===== config.mk =====
export PLATFORM = asap7
export DESIGN_NAME = tick_to_level
export DESIGN_NICKNAME = d
export VERILOG_FILES = /design/src/rtl/tick_to_level.sv
export SDC_FILE = /design/constraint.sdc
export NUM_CORES = 1
export LEC_CHECK = 0
export ABC_AREA = 1
export BUFFER_PORTS_ARGS = -buffer_cell BUFx2_ASAP7_75t_R
export CAP_MARGIN = 30
export CORE_AREA = 0.5 0.5 6.5 7.9
export CORNER = BC
export CTS_CLUSTER_SIZE = 40
export DETAILED_ROUTE_END_ITERATION = 8
export DIE_AREA = 0 0 7 8.4
export GPL_TIMING_DRIVEN = 0
export HOLD_SLACK_MARGIN = 12.0
export PLACE_DENSITY_LB_ADDON = 0.3
export SKIP_LAST_GASP = 1
export SYNTH_ARGS = -nofsm -noshare
export SYNTH_HDL_FRONTEND = slang
export SYNTH_SLANG_ARGS = --single-unit
export TNS_END_PERCENT = 5

===== constraint.sdc =====
# times in ps, capacitances in fF
create_clock -name clk -period 360 [get_ports clk]
set_input_delay 72 -clock clk [delete_from_list [all_inputs] [get_ports clk]]
set_output_delay 72 -clock clk [all_outputs]
set_load 1 [all_outputs]

===== src/rtl/tick_to_level.sv =====
// -----------------------------------------------------------------------------
// tick_to_level
//
// Purpose:
//    Stretches a single-cycle request tick into a level pulse whose length is
//    given by 'len' at the moment the tick is accepted. A Moore FSM walks
//    IDLE -> HIGH -> GAP -> IDLE. A down-counter times the HIGH phase, and a
//    second counter enforces a minimum low gap before the next pulse.
//    In retrigger mode a tick that arrives while the pulse is high reloads the
//    counter, so the pulse is extended rather than restarted.
//    Ticks that cannot be honoured are reported on dropped_tick.
//
// Parameters:
//    CNT_W    width of 'len' and of the pulse down-counter
//    MIN_LOW  forced low cycles after each pulse (0..255, 0 = no GAP state)
//
// Ports:
//    clk           rising-edge clock
//    reset         synchronous, active-high; overrides every other input
//    tick_in       request tick, sampled on the rising edge of clk
//    len           pulse length in cycles, sampled only when a tick is accepted
//    retrigger_en  1: a tick during HIGH reloads the counter, 0: it is dropped
//    level_out     stretched pulse (registered, high while in HIGH)
//    busy          high whenever the FSM is not IDLE (registered)
//    done_tick     one-cycle pulse after the edge on which the pulse falls
//    dropped_tick  one-cycle pulse after any edge on which a tick was ignored
// -----------------------------------------------------------------------------
module tick_to_level #(
   parameter int CNT_W   = 8,
   parameter int MIN_LOW = 2
) (
   input  logic             clk,
   input  logic             reset,
   input  logic             tick_in,
   input  logic [CNT_W-1:0] len,
   input  logic             retrigger_en,
   output logic             level_out,
   output logic             busy,
   output logic             done_tick,
   output logic             dropped_tick
);

   typedef enum logic [1:0] {
      IDLE = 2'd0,
      HIGH = 2'd1,
      GAP  = 2'd2
   } state_t;

   localparam logic [7:0] GAP_LOAD = 8'(MIN_LOW);
   localparam bit         HAS_GAP  = (MIN_LOW > 0);

   state_t           state_reg;
   logic [CNT_W-1:0] cnt;
   logic [7:0]       gap_cnt;

   logic len_ok;
   logic reload;
   logic last_high;
   logic last_gap;

   // Decode the per-edge conditions once, so the FSM below reads in terms of
   // intent. A zero-length request can never start or extend a pulse. The
   // HIGH phase ends on the edge where the counter holds 1, and the GAP phase
   // ends on the edge where the gap counter holds 1.
   always_comb begin
      len_ok    = (len != '0);
      reload    = tick_in && retrigger_en && len_ok;
      last_high = (cnt == CNT_W'(1));
      last_gap  = (gap_cnt == 8'd1);
   end

   // Single registered FSM. Every output is a flop updated together with the
   // state, so level_out and busy always match state_reg exactly, and the two
   // event pulses appear in the cycle after the edge that caused them.
   // In HIGH, a reload is checked before expiry. This means a tick on the
   // expiry edge extends the pulse instead of letting it fall.
   // Done and dropped are evaluated independently, so both may fire together.
   always_ff @(posedge clk) begin
      if (reset) begin
         state_reg    <= IDLE;
         cnt          <= '0;
         gap_cnt      <= '0;
         level_out    <= 1'b0;
         busy         <= 1'b0;
         done_tick    <= 1'b0;
         dropped_tick <= 1'b0;
      end else begin
         done_tick    <= 1'b0;
         dropped_tick <= 1'b0;
         case (state_reg)
            IDLE: begin
               if (tick_in) begin
                  if (len_ok) begin
                     cnt       <= len;
                     state_reg <= HIGH;
                     level_out <= 1'b1;
                     busy      <= 1'b1;
                  end else begin
                     dropped_tick <= 1'b1;
                  end
               end
            end

            HIGH: begin
               if (tick_in && !reload) begin
                  dropped_tick <= 1'b1;
               end
               if (reload) begin
                  cnt <= len;
               end else if (last_high) begin
                  cnt       <= '0;
                  done_tick <= 1'b1;
                  level_out <= 1'b0;
                  if (HAS_GAP) begin
                     state_reg <= GAP;
                     gap_cnt   <= GAP_LOAD;
                  end else begin
                     state_reg <= IDLE;
                     busy      <= 1'b0;
                  end
               end else begin
                  cnt <= cnt - CNT_W'(1);
               end
            end

            GAP: begin
               if (tick_in) begin
                  dropped_tick <= 1'b1;
               end
               if (last_gap) begin
                  state_reg <= IDLE;
                  gap_cnt   <= '0;
                  busy      <= 1'b0;
               end else begin
                  gap_cnt <= gap_cnt - 8'd1;
               end
            end

            default: begin
               state_reg <= IDLE;
               cnt       <= '0;
               gap_cnt   <= '0;
               level_out <= 1'b0;
               busy      <= 1'b0;
            end
         endcase
      end
   end

endmodule


# == After elaboration in Yosys (flattened, before gate mapping) ==
# Index checks and enable logic that the tools add are counted.
# word_totals
wordCells,61
mem_bits_rw,0
register_bits,22
rom_bits,0
memories,0
inputBits,12
out_inout_bits,4
latch_bits,0
# classes
n_addsub,2
eq_ne,9
shifts,0
reduce_logical,12
mul,0
div,0
n_lt_le_gt_ge,0
n_mux,28
bitwise_logic,3
# ops
op,count
two-way mux 8 bit,7
case mux 8 bit (3 select lines),2
== test 8 x 1 -> 1 bit (second input constant),2
subtractor 8 x 1 -> 8 bit (second input constant),2
two-way mux 1 bit,10
two-way mux 2 bit,5
inequality test 2 bit (second input constant),5
AND reduction 5 bit,2
case mux 1 bit (3 select lines),3
nonzero test 8 bit,1
case mux 2 bit (3 select lines),1
AND reduction 3 bit,2
AND reduction 4 bit,1
logical AND 1 bit,3
NOT 1 bit,3
OR reduction 3 bit,1
== test 2 x 1 -> 1 bit (second input constant),1
== test 2 bit (second input constant),1
logical NOT 2 bit,1
logical NOT 1 bit,1

# == Logic depth before layout (Yosys ltp) ==
# Gate-level depths: netlist of run 1.
# depth
ltp_word,6
ltp_mapped,8
depth_no_buf,8

# == Worst setup path after synthesis of run 1 ==
# No wires, ideal clock.
# synth_timing
path_type,input to register
start,input len[7]
end,register gap_cnt[0]
arrival_time_ps,176.2
setup_slack_ps,168.8
setup_ps,15.0
required_time_ps,345.0
path_buffers,0
path_stages,6
path_cell_list,NOR2x1 > NAND2x2 > OAI21x1 > AOI21x1 > NOR2x2 > AOI21x1
# synth_between
elab_chain_len,4
# synth_lines
item,line,rtl
"start, declared",35,"input logic [CNT_W-1:0] len,"
nonzero test 8 bit,66,len_ok = (len != '0);
logical AND 1 bit,67,reload = tick_in && retrigger_en && len_ok;
inequality test 2 bit (no line),-,
AND reduction 3 bit (no line),-,
"end signal, assigned",135,gap_cnt <= gap_cnt - 8'd1;
"end, declared",54,logic [7:0] gap_cnt;
# Every way passes these cells.
# A chain may end at the register's enable or synchronous reset.

# == Worst setup path in the final report of run 1 ==
# layout_timing
start,register cnt[3]
end,register gap_cnt[7]
# layout_between
elab_chain_len,3
# layout_lines
item,line,rtl
"start, declared",53,logic [CNT_W-1:0] cnt;
"start signal, assigned",94,cnt <= len;
"start signal, assigned",109,cnt <= len;
"start signal, assigned",122,cnt <= cnt - CNT_W'(1);
== test 8 x 1 -> 1 bit,68,last_high = (cnt == CNT_W'(1));
inequality test 2 bit (no line),-,
AND reduction 3 bit (no line),-,
# Every way passes these cells.

==> run metrics, run 1 <==
asr flop ratio synth 0%; die area 58.80 µm²; worst-skew pair later-pin latency 36 ps; Tmin final between 150 and 200 ps; Yosys reg bits 22; CORE AREA between 40 and 50 µm²; Hold Crit Class reg -> reg; CTS Buffer Depth 2; hold buffers post-CTS 0; vias in the first global route 1494; initial core utilization 52.49%; cell count after synthesis 193; M3 routed WL 196 µm; M2 wire length approximately 120 µm; dpl cells 261; Critical Path, Cell by Cell NAND2x2 -> NOR2x2 -> INVx3 -> NOR2x1 -> AOI21x1 -> OAI21x1 -> AOI21x1; drt pass-1 iters 2; syn_area_per_cell 0.1178 µm²; max_slew headroom between 70% and 80%; DRC Markers 0; post-CTS setup buffers 0; fin cells 264; drt total wl between 300 and 400 µm; CTS tree done; ANT nets after route 0; Cell variety after synth 22; Slew Viols, Final 0; post-synthesis sequential area ratio 28.22%; CP Data Arrival Time 208 ps; setup_tns 0 ps; DRT iter0 DRCs 16; PD cells between 9000 and 10000 nW/µm²; CP required 384 ps; Rows 27; clk slew on worst S/H paths 28 ps; Port Buffers 14; WL/cell about 1.3 µm; Crit Path Max Fanout 9; Nets 224; via count roughly 1500; gp weighted congestion about 0.5; Setup Skew 3.360 ps; final setup fails 0; global-route wire length before repair between 500 and 600 µm; CP max-delay cell DFFHQNx1; Cell Area, Synth 22.73 µm²; M4 WL 8 µm; total CTS buffers 3; Slew @ Worst Pin roughly 83 ps; share of cells above drive strength 1 24.76%; RSZ-0062 raised after global routing false; Primary FF master, synth DFFHQNx1; # clock sinks 22; syn_nets a little over 200; Clock Root Buffer BUFx2; FMAX 5.435 GHz; MaxCap Viol Count 0; CTS H-tree lvls 1; status finished, final reports clean; Synth warnings 1; CP Capture Type register; GR Overflow Total 0; crit path kind reg -> reg; Core Util, Final around 59%; GRT Util Overall 7.921%; # resized after CTS 0; # diodes 0; post-DP HPWL 272.9 µm; most numerous cell on the critical path AOI21x1; Vias/cell 5.742; slowest stage delay, CP approximately 54 ps; Final Hold Vio Count 0; Worst VDD drop 1.863 mV; largest net degree at the start of global routing 12; Final period util 51.11%; Fill cells between 200 and 300; area grow syn2layout 12.38%; crit start category register; Die H 8.400 µm; die width about 7 µm; num ports 16; Leak 0.01455 µW
-- Yosys cell counts, types with 3 or more instances --
cell type	count	share of area [%]
OA21x2	6	2.7
OAI21x1	22	11
AOI21x1	29	15
INVx2	4	1.0
NOR2x2	3	1.9
XOR2x2	4	2.8
AO21x1	7	2.7
NOR2x1	20	7.7
NAND2x2	5	3.2
AND2x2	6	2.3
NAND2x1	24	9.2
DFFHQNx1	22	28
BUFx2	3	0.96
INVx1	26	5.0
-- cell type report --
cell class	instances	area (µm²)	area share (%)
buffer	4	0.3353	1.313
clock buffer	3	0.2187	0.8562
inverter	32	1.516	5.936
multi-input combinational	135	14.46	56.62
sequential	22	6.415	25.11
tap	54	1.575	6.164
timing repair buffer	14	1.021	3.995
-- report_power, final --
group	switching, µW	internal, µW	total (µW)
registers	8.54	100	109
logic	53.0	36.4	89.4
clock network	27.8	11.5	39.2
-- routing by layer --
metal  track usage (%)  share of wire [%]  up-vias
M7                   0                  0        -
M2               15.03                 37      815
M3               19.09                 59       35
M5               2.609                2.1        0
M4               1.205                2.4       15
M6                   0                  0        0
M1                   -                  -      651
-- metrics by stage --
stage          worst slack (ps)  instance area [µm²]  hold slack, ps  total power [µW]
2_1_floorplan             168.8                22.73           35.16             191.2
3_3_place_gp              140.8                25.33           35.89             201.8
3_5_place_dp              140.1                25.33           36.98             202.3
4_1_cts                   176.7                25.54           37.81             239.0
5_1_grt                   168.8                25.54           38.44             245.3
6_report                  176.0                25.54           37.27             237.5
-- cell usage in the layout, fill, tap and decap left out --
| cell type | netlist | layout |
|---|---|---|
| AND4x1 | 2 | 2 |
| NOR3x1 | 1 | 1 |
| AO21x1 | 7 | 7 |
| NAND2x1 | 24 | 24 |
| XNOR2x2 | 1 | 1 |
| XOR2x2 | 4 | 4 |
| AOI21x1 | 29 | 29 |
| OAI21x1 | 22 | 22 |
| DFFHQNx1 | 22 | 22 |
| AND3x1 | 2 | 2 |
| AND2x2 | 6 | 6 |
| INVx3 | 2 | 2 |
| BUFx4f | 1 | 1 |
| NOR2x1 | 20 | 20 |
| BUFx2 | 3 | 20 |
| NAND2x2 | 5 | 5 |
| OR3x1 | 1 | 1 |
| NAND3x1 | 2 | 2 |
| NOR2x2 | 3 | 3 |
| INVx1 | 26 | 26 |
| INVx2 | 4 | 4 |
| OA21x2 | 6 | 6 |
-- worst max-delay path, delay by kind of cell (launching register included) --
kind | cells | cell delay (ps)
AO/OA/AOI/OAI | 3 | 63
AND/OR/NAND/NOR | 3 | 44
flip-flops | 1 | 54
buffers and inverters | 1 | 7
-- worst paths after layout --
check | depth (start not counted) | slack (ps) | start | to
min | 1 | 37 | busy | busy
min reg2reg | 1 | 37 | busy | busy
max | 7 | 176 | cnt[3] | gap_cnt[7]
max reg2reg | 7 | 176 | cnt[3] | gap_cnt[7]
-- kinds of logic after synthesis --
| family | count (synthesis) | synth area share [%] |
|---|---|---|
| XOR/XNOR | 5 | 3.528 |
| AND/OR/NAND/NOR | 66 | 28.54 |
| flip-flops | 22 | 28.22 |
| AO/OA/AOI/OAI | 64 | 31.56 |
| buffers and inverters | 36 | 8.146 |
(Power assumes the default switching activity.)
==> run 2, diff against run 1 <==
--- a/config.mk
+++ b/config.mk
@@ -8,11 +8,11 @@
 export ABC_AREA = 1
 export BUFFER_PORTS_ARGS = -buffer_cell BUFx2_ASAP7_75t_R
 export CAP_MARGIN = 30
-export CORE_AREA = 0.5 0.5 6.5 7.9
+export CORE_AREA = 0.5 0.5 6.6 8
 export CORNER = BC
 export CTS_CLUSTER_SIZE = 40
 export DETAILED_ROUTE_END_ITERATION = 8
-export DIE_AREA = 0 0 7 8.4
+export DIE_AREA = 0 0 7.1 8.5
 export GPL_TIMING_DRIVEN = 0
 export HOLD_SLACK_MARGIN = 12.0
 export PLACE_DENSITY_LB_ADDON = 0.3
==> constraint.sdc (replaced) <==
# times in ps, capacitances in fF
create_clock -name clk -period 160 [get_ports clk]
set_input_delay 32 -clock clk [delete_from_list [all_inputs] [get_ports clk]]
set_output_delay 32 -clock clk [all_outputs]
set_load 1 [all_outputs]
==> run metrics, run 2 (same netlist as run 1, synthesis figures left out) <==
status finished with violations; failing checks negative setup slack; Fill cells 277; GR Overflow Total 0; area grow syn2layout 22.90%; CTS H-tree lvls 1; CTS tree done; initial core utilization around half; CP required 184 ps; placed inst area 25.34 µm²; CP Capture Type register; DP Worst Slack -21.72 ps; largest net degree at the start of global routing 13; Vias/cell 5.490; Final period util 100.6%; Leak approximately 0.017 µW; global-route wire length before repair 595 µm; post-DP HPWL about 270 µm; crit start category register; gp weighted congestion 0.4918; final setup fails 7; CTS Buffer Depth 2; commonest cells after routing, fill and taps aside 29 x AOI21x1, 29 x BUFx2, 25 x INVx1, 23 x NAND2x1, 22 x OAI21x1; Slew Viols, Final 0; final worst slack -0.9330 ps; CORE AREA approximately 44 µm²; Rows 27; Final Hold Vio Count 0; drt total wl between 300 and 400 µm; DRC Markers 0; DRT iter0 DRCs 14; crit path kind reg -> reg; Setup Skew approximately 2.9 ps; Die H 8.500 µm; drt pass-1 iters 2; Port Buffers 14; setup_tns -2.956 ps; num ports 16; Tmin final 160.9 ps; die width 7.100 µm; Slew @ Worst Pin 68.15 ps; worst-skew pair later-pin latency 35 ps; Crit Path Max Fanout 4; die area a little over 60 µm²; Final Cell Area 27.94 µm²; Worst VDD drop 6.029 mV; Core Util, Final 63.36%; clk slew on worst S/H paths 29 ps; max_slew headroom about four fifths; ANT nets after route 0; CP Data Arrival Time 185 ps; via count roughly 1600; # clock sinks 22; share of cells above drive strength 1 36.44%; # diodes 0; total CTS buffers 3; Clock Root Buffer BUFx2; Nets 249; GRT Util Overall 8.051%; RSZ-0062 raised after global routing true; MaxCap Viol Count 0; FMAX 6.214 GHz; WL/cell approximately 1.2 µm; PD cells 20880 nW/µm²; vias in the first global route ~1500; Hold Crit Class in -> reg
-- run 2: cell count changes in the layout (fill, tap and decap cells not counted), moves of 6 or more --
cell	before	now
DFFHQNx1	22	16
BUFx3	0	15
BUFx2	20	29
DFFHQNx2	0	6
-- run 2: power breakdown --
group | internal, µW | switching [µW] | leakage [µW]
Clock | 40.6 | 66.2 | 0.000217
Combinational | 104 | 128 | 0.0131
Sequential | 227 | 17.7 | 0.00382
Total | 372 | 212 | 0.0172
-- run 2: worst max-delay path, cell delays in order (launching register included) --
cell and delay [ps]:
DFFHQNx2 56, INVx2 12, NOR2x1 15, INVx1 11
AOI21x1 10, BUFx3 21, INVx3 7, NAND2x1 7
AOI21x1 8
-- run 2: final timing paths --
kind | from | end | slack (ps) | cells after the start
setup reg to reg | state_reg[1] | gap_cnt[1] | -0.9 | 8
hold / removal | len[1] | cnt[1] | 13 | 3
hold reg to reg | busy | busy | 37 | 1
setup / recovery | state_reg[1] | gap_cnt[1] | -0.9 | 8
-- run 2: timing repair --
action,CTS,global route
hold endpoints to repair,5,5
resized for setup,5,3
pin swaps,1,3
setup buffers,6,9
setup endpoints to repair,21,17
hold buffers,5,4
cloned,0,1
-- run 2: final cells by class --
type	instances	area (µm²)	area share, %
multi-input cells	135	14.52	51.98
flip-flops and latches	22	6.503	23.28
repair buffers	39	3.135	11.22
well taps	54	1.575	5.637
inverters	32	1.531	5.480
clock buffers	4	0.3353	1.200
plain buffers	4	0.3353	1.200
-- run 2: through the flow --
step / std cells / hold WS, ps / power [µW]
after CTS: 276 / 12.06 / 567.6
after global placement: 261 / 36.24 / 454.9
after detailed placement: 261 / 36.45 / 455.6
final: 290 / 12.79 / 583.2
after global routing: 290 / 12.73 / 602.5
after floorplan: 193 / 32.54 / 430.4
-- run 2: per-layer routing --
layer | vias up | routed length [µm] | global-route usage (%)
M7 | - | 0 | 0
M6 | 0 | 0 | 0
M5 | 0 | 10 | 2.733
M4 | 15 | 14 | 1.195
M3 | 40 | 203 | 18.79
M2 | 835 | 127 | 15.77
M1 | 702 | - | -
